$ cat config.mk
export PLATFORM = asap7
export DESIGN_NAME = lsu_bus_master
export DESIGN_NICKNAME = d
export VERILOG_FILES = /design/src/rtl/lsu_bus_master.sv
export SDC_FILE = /design/constraint.sdc
export NUM_CORES = 1
export LEC_CHECK = 0
export BUFFER_PORTS_ARGS = -buffer_cell BUFx2_ASAP7_75t_R
export CORE_MARGIN = 1
export CORE_UTILIZATION = 50
export CORNER = BC
export CTS_CLUSTER_SIZE = 8
export DETAILED_ROUTE_END_ITERATION = 8
export PLACE_DENSITY = 0.87
export SYNTH_ARGS = -nofsm -noshare
export SYNTH_HDL_FRONTEND = slang
export SYNTH_SLANG_ARGS = --single-unit
$ cat constraint.sdc
# times in ps, capacitances in fF
create_clock -name clk_i -period 250 [get_ports clk_i]
set_clock_uncertainty 10 [all_clocks]
set_input_delay 37.5 -clock clk_i [delete_from_list [all_inputs] [get_ports clk_i]]
set_output_delay 37.5 -clock clk_i [all_outputs]
set_load 1 [all_outputs]
$ cat src/rtl/lsu_bus_master.sv
// Load/store bus initiator: turns RISC-V memory ops into word-aligned valid/ready bus requests.
// Optional misaligned-access trap enabled by defining LSU_MISALIGN_TRAP_EN.
package riscv_pkg;
    typedef enum logic [3:0] {
        OP_NOP, OP_ADD, OP_LB, OP_LH, OP_LW, OP_LBU, OP_LHU, OP_SB, OP_SH, OP_SW
    } operation_e;

    typedef struct packed {
        logic [4:0]  addr;
        logic [31:0] data;
        logic        valid;
    } rd_port_t;
endpackage

module lsu_bus_master
    import riscv_pkg::*;
#(
    parameter int XLEN = 32
) (
    input  logic            clk_i,
    input  logic            rst_i,
    input  logic            req_valid_i,
    input  operation_e      operation_i,
    input  logic [XLEN-1:0] addr_i,
    input  logic [XLEN-1:0] wdata_i,
    input  logic [4:0]      rd_addr_i,
    output logic            stall_o,
    output logic            done_o,
    output rd_port_t        rd_port_o,
    output logic            misaligned_o,
    output logic            mem_req_valid_o,
    input  logic            mem_req_ready_i,
    output logic            mem_req_we_o,
    output logic [XLEN-1:0] mem_req_addr_o,
    output logic [XLEN-1:0] mem_req_wdata_o,
    output logic [3:0]      mem_req_be_o,
    input  logic            mem_rsp_valid_i,
    input  logic [XLEN-1:0] mem_rsp_data_i
);
    typedef enum logic [1:0] {IDLE, REQ, RSP, DONE} state_e;

    state_e          state_q, state_d;
    operation_e      op_q, op_d;
    logic [1:0]      off_q, off_d;
    logic [4:0]      rd_q, rd_d;
    logic            req_valid_q, req_valid_d;
    logic            req_we_q, req_we_d;
    logic [XLEN-1:0] req_addr_q, req_addr_d;
    logic [XLEN-1:0] req_wdata_q, req_wdata_d;
    logic [3:0]      req_be_q, req_be_d;
    rd_port_t        rd_port_q, rd_port_d;
    logic            misaligned_q, misaligned_d;

    logic            is_lsu, is_store, op_is_load_q;
    logic            accept, trap;
    logic [1:0]      off;
    logic [7:0]      rsp_byte;
    logic [15:0]     rsp_half;
    logic [XLEN-1:0] load_data;

    assign is_lsu       = operation_i inside {OP_LB, OP_LH, OP_LW, OP_LBU, OP_LHU, OP_SB, OP_SH, OP_SW};
    assign is_store     = operation_i inside {OP_SB, OP_SH, OP_SW};
    assign op_is_load_q = op_q inside {OP_LB, OP_LH, OP_LW, OP_LBU, OP_LHU};

    // Offending low bits are dropped so the access behaves as its aligned neighbour.
    always_comb begin
        off = addr_i[1:0];
        if (operation_i inside {OP_LH, OP_LHU, OP_SH}) off[0] = 1'b0;
        if (operation_i inside {OP_LW, OP_SW})         off    = 2'b00;
    end

`ifdef LSU_MISALIGN_TRAP_EN
    logic misaligned;
    assign misaligned = ((operation_i inside {OP_LH, OP_LHU, OP_SH}) && addr_i[0]) ||
                        ((operation_i inside {OP_LW, OP_SW}) && (addr_i[1:0] != 2'b00));
    assign accept = (state_q == IDLE) && req_valid_i && is_lsu && !misaligned;
    assign trap   = (state_q == IDLE) && req_valid_i && is_lsu && misaligned;
`else
    assign accept = (state_q == IDLE) && req_valid_i && is_lsu;
    assign trap   = 1'b0;
`endif

    assign rsp_byte = mem_rsp_data_i[{off_q, 3'b000} +: 8];
    assign rsp_half = mem_rsp_data_i[{off_q[1], 4'b0000} +: 16];

    always_comb begin
        unique case (op_q)
            OP_LB:   load_data = {{(XLEN-8){rsp_byte[7]}}, rsp_byte};
            OP_LH:   load_data = {{(XLEN-16){rsp_half[15]}}, rsp_half};
            OP_LBU:  load_data = {{(XLEN-8){1'b0}}, rsp_byte};
            OP_LHU:  load_data = {{(XLEN-16){1'b0}}, rsp_half};
            default: load_data = mem_rsp_data_i;
        endcase
    end

    always_comb begin
        state_d         = state_q;
        op_d            = op_q;
        off_d           = off_q;
        rd_d            = rd_q;
        req_valid_d     = req_valid_q;
        req_we_d        = req_we_q;
        req_addr_d      = req_addr_q;
        req_wdata_d     = req_wdata_q;
        req_be_d        = req_be_q;
        rd_port_d       = rd_port_q;
        rd_port_d.valid = 1'b0;
        misaligned_d    = trap;
        done_o          = 1'b0;
        stall_o         = accept;

        unique case (state_q)
            IDLE: if (accept) begin
                state_d     = REQ;
                op_d        = operation_i;
                off_d       = off;
                rd_d        = rd_addr_i;
                req_valid_d = 1'b1;
                req_we_d    = is_store;
                req_addr_d  = {addr_i[XLEN-1:2], 2'b00};
                req_be_d    = 4'b1111;
                req_wdata_d = wdata_i;
                if (operation_i == OP_SB) begin
                    req_be_d    = 4'b0001 << off;
                    req_wdata_d = {4{wdata_i[7:0]}};
                end else if (operation_i == OP_SH) begin
                    req_be_d    = 4'b0011 << {off[1], 1'b0};
                    req_wdata_d = {2{wdata_i[15:0]}};
                end
            end
            REQ: begin
                stall_o = 1'b1;
                if (mem_req_ready_i) begin
                    req_valid_d = 1'b0;
                    // Stores are posted: no response phase.
                    state_d     = op_is_load_q ? RSP : DONE;
                end
            end
            RSP: begin
                stall_o = 1'b1;
                if (mem_rsp_valid_i) begin
                    rd_port_d.addr  = rd_q;
                    rd_port_d.data  = load_data;
                    rd_port_d.valid = (rd_q != 5'd0);
                    state_d         = DONE;
                end
            end
            DONE: begin
                done_o  = 1'b1;
                state_d = IDLE;
            end
        endcase
    end

    always_ff @(posedge clk_i) begin
        if (rst_i) begin
            state_q      <= IDLE;
            op_q         <= OP_NOP;
            off_q        <= '0;
            rd_q         <= '0;
            req_valid_q  <= 1'b0;
            req_we_q     <= 1'b0;
            req_addr_q   <= '0;
            req_wdata_q  <= '0;
            req_be_q     <= '0;
            rd_port_q    <= '0;
            misaligned_q <= 1'b0;
        end else begin
            state_q      <= state_d;
            op_q         <= op_d;
            off_q        <= off_d;
            rd_q         <= rd_d;
            req_valid_q  <= req_valid_d;
            req_we_q     <= req_we_d;
            req_addr_q   <= req_addr_d;
            req_wdata_q  <= req_wdata_d;
            req_be_q     <= req_be_d;
            rd_port_q    <= rd_port_d;
            misaligned_q <= misaligned_d;
        end
    end

    assign mem_req_valid_o = req_valid_q;
    assign mem_req_we_o    = req_we_q;
    assign mem_req_addr_o  = req_addr_q;
    assign mem_req_wdata_o = req_wdata_q;
    assign mem_req_be_o    = req_be_q;
    assign rd_port_o       = rd_port_q;
    assign misaligned_o    = misaligned_q;
endmodule

==> results.sh, run 1 <==
export IMPL_synth_cell_types=32
export IMPL_finalWirelength_um=2210
export IMPL_synthAdderAreaFrac=0
export IMPL_p_clk_frac=0.409
export IMPL_drtIter0Drc=219
export IMPL_netlist_instances=741
export IMPL_cts_tree="built"
export IMPL_grt_pass1_wl_um=3440
export IMPL_fp_dieW_um=15.4
export IMPL_synthArstFlopShare=0
export IMPL_fmax_mhz=4270
export IMPL_synth_top_cell_by_area="DFFHQNx1"
export IMPL_diodes=0
export IMPL_grt_total_usage=0.114
export IMPL_cp_arrival_ps=186
export IMPL_clk_pin_slew_ps=11
export IMPL_rsz0062_at_grt="no"
export IMPL_regToRegStartpoint="op_q[1]"
export IMPL_synth_compound_area_share=0.309
export IMPL_min_period_ps=234
export IMPL_finalCritPeriodShare=0.936
export IMPL_timing_final_ws_setup_ps=16.0
export IMPL_via_per_inst=6.71
export IMPL_via_count=7809
export IMPL_drc=0
export IMPL_syn_avg_cell_area_um2=0.121
export IMPL_final_cell_mix="BUFx2 (332), INVx1 (124), DFFHQNx1 (119)"
export IMPL_min_delay_start="wdata_i[11]"
export IMPL_regToRegEndpoint="rd_port_o[16]"
export IMPL_top_layer="M5"
export IMPL_clock_root_buffer="BUFx4"
export IMPL_drv_slew=0
export IMPL_clock_sinks=119
export IMPL_power_density_mw_per_mm2=18900
export IMPL_max_slew_margin=0.729
export IMPL_gp_congestion=0.591
export IMPL_htreeDepth=4
export IMPL_crit_type="flop to primary output"
export IMPL_ir_worst_vdd_uv=6610
export IMPL_cts_made_buffers=17
export IMPL_fp_dieArea_um2=236
export IMPL_hpwl_um=1550
export IMPL_slowest_delay_ps=39
export IMPL_postCtsSetupRepairBufs=0
export IMPL_r2r_cells=6
export IMPL_p_int_mw=1.70
export IMPL_die_h_um=15.4
export IMPL_final_common_cell="BUFx2"
export IMPL_io_pins=221
export IMPL_m2_length_um=723
export IMPL_r2r_slack_ps=22
export IMPL_endpoint_kind="primary output"
export IMPL_cts_buffer_depth=2
export IMPL_ctsResizeCount=0
export IMPL_initial_core_util=0.506
export IMPL_yosys_area_share_simple=0.184
export IMPL_final_core_util=0.680
export IMPL_sequentialPowerShare=0.375
export IMPL_dr_pass1_iters=6
export IMPL_post_place_ws_ps=24.8
export IMPL_fin_area_um2=120
export IMPL_m3WireLength_um=1060
export IMPL_yosys_warnings=1
export IMPL_synth_area_leaders="DFFHQNx1 (39%), OA211x2 (14%), NAND2x1 (8.7%)"
export IMPL_clk_latency_ps=60
export IMPL_setup_tns_final_ps=0
export IMPL_grt_max_degree=49
export IMPL_dp_cells=1020
export IMPL_postPlaceCellArea_um2=106
export IMPL_crit_path_max_fanout=8
export IMPL_swShare=0.249
export IMPL_avgRoutedWirePerCell_um=1.90
export IMPL_grt_pass1_vias=7448
export IMPL_cp_data_required_time_ps=203
export IMPL_whs_endpoint="mem_req_wdata_o[11]"
export IMPL_synthFlopType="DFFHQNx1"
export IMPL_crit_path_start="state_q[1]"
export IMPL_worst_pin_slew_ps=86.6
export IMPL_layout_nets=1165
export IMPL_ys_ff_latch=119
export IMPL_io_buffers=217
export IMPL_drive_gt1_frac=0.543
export IMPL_routed_wl_m4_um=287
export IMPL_path_cells="BUFx3, INVx1, OR3x1, OA21x2, BUFx2"
export IMPL_seq_area_frac_synth=0.389
export IMPL_comb_power_share=0.216
export IMPL_core_area_um2=176
export IMPL_synthToLayoutAreaGrowth_pct=34.3
export IMPL_status="complete, no violations"
export IMPL_crit_path_start_kind="flop"
export IMPL_hold_viol=0
export IMPL_fp_row_count=49
export IMPL_hold_path_class="input pin to flop"
export IMPL_synth_top_area_share=0.389
export IMPL_grt_overflow=0
export IMPL_setup_violations=0
export IMPL_stdcell_count=1164
export IMPL_min_path_cells=3
export IMPL_synth_area_um2=89.3
export IMPL_slowest_stage="DFFHQNx1"
export IMPL_p_leak_nw=78.0
export IMPL_hold_buffers=110
export IMPL_drv_cap=0
export IMPL_synthXorXnorAreaFrac=0.00180
export IMPL_ant_nets=0
export IMPL_switching_power_mw=0.565
export IMPL_synth_comb_area_leader="compound AO/OA/AOI/OAI gates"
critical path, delay by kind of cell (launching register included):
kind | cells | cell delay, ps
compound gates | 1 | 14
flops | 1 | 39
buf+inv | 3 | 49
simple gates | 1 | 24
Yosys cell counts (all sizes together), types with 2 or more instances:
cell type	n
INV	125
DFFHQN	119
OA211	108
NAND2	89
AO21	65
BUF	63
OA21	37
AND2	24
AND3	20
OR2	18
AO221	15
AOI21	14
NOR2	12
OR3	8
AND4	4
OAI21	4
OR4	3
AOI221	2
NOR3	2
power groups by stage:
stage / combinational (mW) / clock [mW] / sequential, mW
after global routing: 0.511 / 0.958 / 0.854
after global placement: 0.440 / 0 / 0.870
final: 0.489 / 0.929 / 0.851
after CTS: 0.483 / 0.935 / 0.851
after detailed placement: 0.444 / 0 / 0.870
after floorplan: 0.326 / 0 / 0.862
through the flow:
stage               power, mW  hold WS (ps)
global route             2.32        0.0900
finish                   2.27          2.29
CTS                      2.27         0.120
global placement         1.31          34.5
floorplan                1.19          30.6
detailed placement       1.31          32.2
final cells by class:
cell class / instances / area, um2
clock buffers: 27 / 5.60
well taps: 98 / 2.86
tie cells: 3 / 0.131
inverters: 125 / 5.48
clock inverters: 3 / 0.219
flip-flops and latches: 119 / 34.7
repair buffers: 356 / 26.7
multi-input cells: 433 / 44.2
fillers: 804 / 56.5
registers in the layout, indices dropped and copies added, names as in the netlist:
name,count
mem_req_we_o,1
state_q,2
off_q,2
mem_req_valid_o,1
mem_req_wdata_o,32
rd_port_o,38
mem_req_be_o,4
rd_q,5
op_q,4
mem_req_addr_o,30
logic make-up after synthesis:
logic type / count (synthesis)
flops: 119
xor+xnor: 1
other cells: 1
buf+inv: 188
compound gates: 250
simple gates: 182
worst max path at each step:
stage / end / slack [ps] / cells past startpoint
4_1_cts: stall_o / 14 / 5
3_5_place_dp: mem_req_wdata_o[26] / 25 / 7
2_1_floorplan: rd_port_o[23] / 45 / 7
3_3_place_gp: mem_req_wdata_o[29] / 26 / 7
6_report: stall_o / 16 / 5
5_1_grt: stall_o / 7 / 5
routing by layer:
metal | up-vias | global-route usage
M1 | 3113 | -
M2 | 3958 | 0.231
M3 | 593 | 0.231
M4 | 145 | 0.0494
M5 | 0 | 0.0448
M6 | 0 | 0
M7 | - | 0
(Power assumes the default switching activity.)
==> run 2, diff against run 1 <==
Settings changed: CORE_UTILIZATION 50 to 48, MAX_ROUTING_LAYER set to M5.
Clock period 250 ps to 210 ps, I/O delays scaled along.
==> run 2 against run 1 <==
Effect of this change:
- cell area is 3.6% higher
- largest power group unchanged
- core utilization is 0.30 points lower
- clock power is 16% higher
- combinational power is 27% higher
- critical path type is now input pin to primary output
- die area is 3.6% higher
- cell count is 4.7% higher
- clock-buffer cell count is 1 higher
- worst setup slack worse by 12 ps
- power is 19% higher
- via count is 4.8% higher
==> results.sh, run 2 (same netlist as run 1, synthesis figures left out) <==
export IMPL_cp_arrival_ps=164
export IMPL_final_core_util=0.677
export IMPL_cp_num_buf_inv=4
export IMPL_drv_slew=0
export IMPL_power_density_mw_per_mm2=21800
export IMPL_sequentialPowerShare=0.373
export IMPL_diodes=0
export IMPL_worst_pin_slew_ps=77.6
export IMPL_final_common_cell="BUFx2"
export IMPL_path_cells="BUFx2, BUFx2, OR3x1, AND3x2, BUFx3, OR3x1, OA21x2, BUFx2"
export IMPL_finalWirelength_um=2300
export IMPL_p_int_mw=2.02
export IMPL_fp_dieW_um=15.6
export IMPL_cts_tree="built"
export IMPL_cts_buffer_depth=2
export IMPL_grt_total_usage=0.148
export IMPL_fin_area_um2=124
export IMPL_drtIter0Drc=193
export IMPL_crit_top_cell="BUFx2"
export IMPL_min_period_ps=206
export IMPL_whs_endpoint="rd_port_o[20]"
export IMPL_grt_pass1_vias=7777
export IMPL_hold_viol=0
export IMPL_clock_root_buffer="BUFx4"
export IMPL_crit_path_max_fanout=5
export IMPL_cp_data_required_time_ps=169
export IMPL_m2_length_um=795
export IMPL_r2r_cells=5
export IMPL_htreeDepth=4
export IMPL_comb_power_share=0.229
export IMPL_ant_nets=0
export IMPL_via_count=8187
export IMPL_synthToLayoutAreaGrowth_pct=39.2
export IMPL_routed_wl_m4_um=274
export IMPL_hpwl_um=1610
export IMPL_drive_gt1_frac=0.567
export IMPL_drv_cap=0
export IMPL_final_cell_mix="BUFx2 (360), INVx1 (123), DFFHQNx1 (119)"
export IMPL_avgRoutedWirePerCell_um=1.89
export IMPL_grt_overflow=0
export IMPL_slowest_delay_ps=23
export IMPL_regToRegEndpoint="rd_port_o[13]"
export IMPL_regToRegStartpoint="state_q[1]"
export IMPL_timing_final_ws_setup_ps=4.31
export IMPL_p_leak_nw=82.2
export IMPL_largest_reg_flops=38
export IMPL_post_place_ws_ps=6.47
export IMPL_clock_sinks=119
export IMPL_min_path_cells=4
export IMPL_p_clk_frac=0.398
export IMPL_fp_dieArea_um2=245
export IMPL_switching_power_mw=0.693
export IMPL_clk_latency_ps=60
export IMPL_dr_pass1_iters=5
export IMPL_r2r_slack_ps=4
export IMPL_io_buffers=217
export IMPL_via_per_inst=6.72
export IMPL_core_area_um2=184
export IMPL_grt_pass1_wl_um=3650
export IMPL_crit_path_start_kind="input pin"
export IMPL_cp_top_family="simple AND/OR/NAND/NOR gates"
export IMPL_initial_core_util=0.486
export IMPL_fmax_mhz=4860
export IMPL_gp_congestion=0.620
export IMPL_finalCritPeriodShare=0.979
export IMPL_grt_max_degree=45
export IMPL_die_h_um=15.6
export IMPL_fp_row_count=50
export IMPL_setup_tns_final_ps=0
export IMPL_rsz0062_at_grt="yes"
export IMPL_stdcell_count=1219
export IMPL_hold_ws_ps=2.56
export IMPL_io_pins=221
export IMPL_status="complete, no violations"
export IMPL_m3WireLength_um=1090
export IMPL_clk_pin_slew_ps=11
export IMPL_total_power_mw=2.71
export IMPL_slowest_stage="OR3x1"
export IMPL_swShare=0.256
export IMPL_endpoint_kind="primary output"
export IMPL_setup_violations=0
export IMPL_min_delay_start="mem_rsp_data_i[19]"
export IMPL_hold_path_class="input pin to flop"
export IMPL_layout_nets=1217
export IMPL_crit_type="input pin to primary output"
export IMPL_max_slew_margin=0.758
export IMPL_drc=0
export IMPL_ir_worst_vdd_uv=7470
export IMPL_nFillCells=825
export IMPL_top_layer="M5"
export IMPL_dp_cells=1047
export IMPL_postPlaceCellArea_um2=108
export IMPL_cts_made_buffers=17
[run 2: cell type report]
cell class	instances	area [um2]	share of cell area
Inverter	125	5.50	0.0442
Tap cell	100	2.92	0.0235
Sequential cell	119	34.7	0.279
Multi-Input combinational cell	433	44.2	0.356
Clock inverter	3	0.248	0.00199
Clock buffer	28	5.39	0.0434
Tie cell	3	0.131	0.00106
Timing Repair Buffer	408	31.2	0.251
[run 2: per-layer routing]
layer	global-route usage	vias to the layer above
M1	-	3218
M7	-	-
M6	-	0
M5	0.0472	0
M4	0.0435	154
M3	0.226	607
M2	0.241	4208
[run 2: timing repair]
item                                   in CTS  in global routing
endpoints found under the hold margin      95                  7
setup endpoints to repair                   1                  2
gates cloned                                0                  0
resized for setup                           0                  2
hold buffers                              133                  7
setup buffers                               1                  0
[run 2: power groups by stage]
stage | combinational, mW | sequential [mW] | clock, mW
detailed placement | 0.556 | 1.04 | 0
global route | 0.649 | 1.02 | 1.11
global placement | 0.550 | 1.03 | 0
finish | 0.621 | 1.01 | 1.08
floorplan | 0.388 | 1.03 | 0
CTS | 0.614 | 1.01 | 1.08
[run 2: worst max path at each step]
stage	start	end	cells after the start
4_1_cts	state_q[1]	stall_o	4
3_5_place_dp	operation_i[3]	mem_req_addr_o[24]	8
5_1_grt	state_q[1]	stall_o	4
6_report	operation_i[2]	stall_o	8
2_1_floorplan	off_q[1]	rd_port_o[23]	7
3_3_place_gp	op_q[0]	rd_port_o[12]	6
[run 2: worst min-delay path: stages]
cell	delay [ps]
BUFx2	11
BUFx2	13
AO21x1	14
OA21x2	16
==> run 3, diff against run 2 <==
Settings changed: RECOVER_POWER set to 50.
==> run 3 against run 2 <==
Effect of this change:
- cell count is the same
- register-to-register slack is essentially flat
- routed wire length hardly changed
- maximum frequency is 0.27% lower
- combinational power about the same
- sequential share of layout area hardly changed
- sequential power hardly changed
- core utilization fell by 0.10 points
- first-iteration DRC count unchanged
- worst setup slack got worse by 0.56 ps
==> results.sh, run 3 (same netlist as run 1, synthesis figures left out) <==
export IMPL_layout_nets=1217
export IMPL_grt_overflow=0
export IMPL_fp_row_count=50
export IMPL_hpwl_um=1610
export IMPL_io_pins=221
export IMPL_final_cell_mix="BUFx2 (364), INVx1 (124), DFFHQNx1 (119)"
export IMPL_m3WireLength_um=1090
export IMPL_grt_pass1_wl_um=3650
export IMPL_worst_pin_slew_ps=77.6
export IMPL_switching_power_mw=0.692
export IMPL_setup_tns_final_ps=0
export IMPL_clock_root_buffer="BUFx4"
export IMPL_fin_area_um2=124
export IMPL_rsz0062_at_grt="yes"
export IMPL_fmax_mhz=4850
export IMPL_hold_viol=0
export IMPL_min_delay_start="mem_rsp_data_i[19]"
export IMPL_sequentialPowerShare=0.374
export IMPL_postPlaceCellArea_um2=108
export IMPL_drv_slew=0
export IMPL_clk_latency_ps=60
export IMPL_crit_path_max_fanout=5
export IMPL_top_layer="M5"
export IMPL_swShare=0.256
export IMPL_io_buffers=217
export IMPL_max_slew_margin=0.758
export IMPL_routed_wl_m4_um=271
export IMPL_clk_pin_slew_ps=11
export IMPL_diodes=0
export IMPL_regToRegStartpoint="state_q[1]"
export IMPL_hold_path_class="input pin to flop"
export IMPL_initial_core_util=0.486
export IMPL_avgRoutedWirePerCell_um=1.89
export IMPL_cts_made_buffers=17
export IMPL_setup_violations=0
export IMPL_dr_pass1_iters=4
export IMPL_htreeDepth=4
export IMPL_cts_buffer_depth=2
export IMPL_r2r_cells=5
export IMPL_fp_dieArea_um2=245
export IMPL_p_leak_nw=81.9
export IMPL_cts_tree="built"
export IMPL_drtIter0Drc=193
export IMPL_clock_sinks=119
export IMPL_r2r_slack_ps=5
export IMPL_p_clk_frac=0.398
export IMPL_min_period_ps=206
export IMPL_drv_cap=0
export IMPL_crit_path_start_kind="input pin"
export IMPL_grt_max_degree=45
export IMPL_p_int_mw=2.02
export IMPL_ir_worst_vdd_uv=7470
export IMPL_via_per_inst=6.71
export IMPL_comb_power_share=0.228
export IMPL_finalCritPeriodShare=0.982
export IMPL_crit_type="input pin to primary output"
export IMPL_drive_gt1_frac=0.566
export IMPL_total_power_mw=2.71
export IMPL_power_density_mw_per_mm2=21800
export IMPL_endpoint_kind="primary output"
export IMPL_via_count=8185
export IMPL_final_common_cell="BUFx2"
export IMPL_cp_arrival_ps=165
export IMPL_crit_path_start="operation_i[2]"
export IMPL_regToRegEndpoint="rd_port_o[13]"
export IMPL_m2_length_um=801
export IMPL_synthToLayoutAreaGrowth_pct=39.0
export IMPL_drc=0
export IMPL_cp_data_required_time_ps=169
export IMPL_finalWirelength_um=2300
export IMPL_fp_dieW_um=15.6
export IMPL_worstSetupEndpoint="stall_o"
export IMPL_grt_total_usage=0.148
export IMPL_grt_pass1_vias=7777
export IMPL_ant_nets=0
export IMPL_die_h_um=15.6
export IMPL_largest_reg_flops=38
export IMPL_status="complete, no violations"
export IMPL_gp_congestion=0.620
export IMPL_core_area_um2=184
[run 3: layer usage]
layer	vias to the layer above	global-route usage
M1	3218	-
M2	4216	0.241
M3	597	0.226
M4	154	0.0435
M5	0	0.0472
M6	0	-
M7	-	-
[run 3: stage by stage]
| step | hold WS (ps) | util | worst slack, ps | cells |
|---|---|---|---|---|
| finish | 2.57 | 0.676 | 3.75 | 1219 |
| global route | 0.0395 | 0.676 | -2.79 | 1219 |
| CTS | 0.316 | 0.674 | 0.785 | 1212 |
| detailed placement | 32.3 | 0.590 | 6.47 | 1047 |
| global placement | 32.3 | 0.590 | 9.19 | 1047 |
| floorplan | 25.1 | - | 5.40 | 743 |
[run 3: power by group through the flow]
| stage | combinational, mW | clock (mW) | sequential, mW |
|---|---|---|---|
| after floorplan | 0.388 | 0 | 1.03 |
| after global placement | 0.550 | 0 | 1.03 |
| after detailed placement | 0.556 | 0 | 1.04 |
| after CTS | 0.614 | 1.08 | 1.01 |
| after global routing | 0.647 | 1.11 | 1.02 |
| final | 0.619 | 1.08 | 1.01 |
[run 3: repair_timing]
item	4_1_cts	5_1_grt
endpoints found under the setup margin	1	2
endpoints found under the hold margin	95	7
gates resized for setup	0	2
setup buffers	1	0
hold buffers	133	7
[run 3: cell type report]
class                      instances  area (um2)
clock buffer                      28        5.39
clock inverter                     3       0.248
fill                             830        59.6
inverter                         125        5.48
multi-input combinational        433        44.2
sequential                       119        34.7
tap                              100        2.92
tie                                3       0.131
timing repair buffer             408        31.0
[run 3: worst min path at each step]
stage                           end  slack, ps  cells past startpoint
CTS                      state_q[0]        0.3                      4
global placement    mem_req_be_o[1]         32                      1
floorplan              rd_port_o[0]         25                      2
finish                rd_port_o[20]          3                      4
detailed placement  mem_req_be_o[1]         32                      1
global route          rd_port_o[20]       0.04                      4
[run 3: worst max-delay path, stage by stage]
cell	delay [ps]
BUFx2	11
BUFx2	17
OR3x1	21
AND3x2	16
BUFx3	16
OR3x1	23
OA21x2	14
BUFx2	14
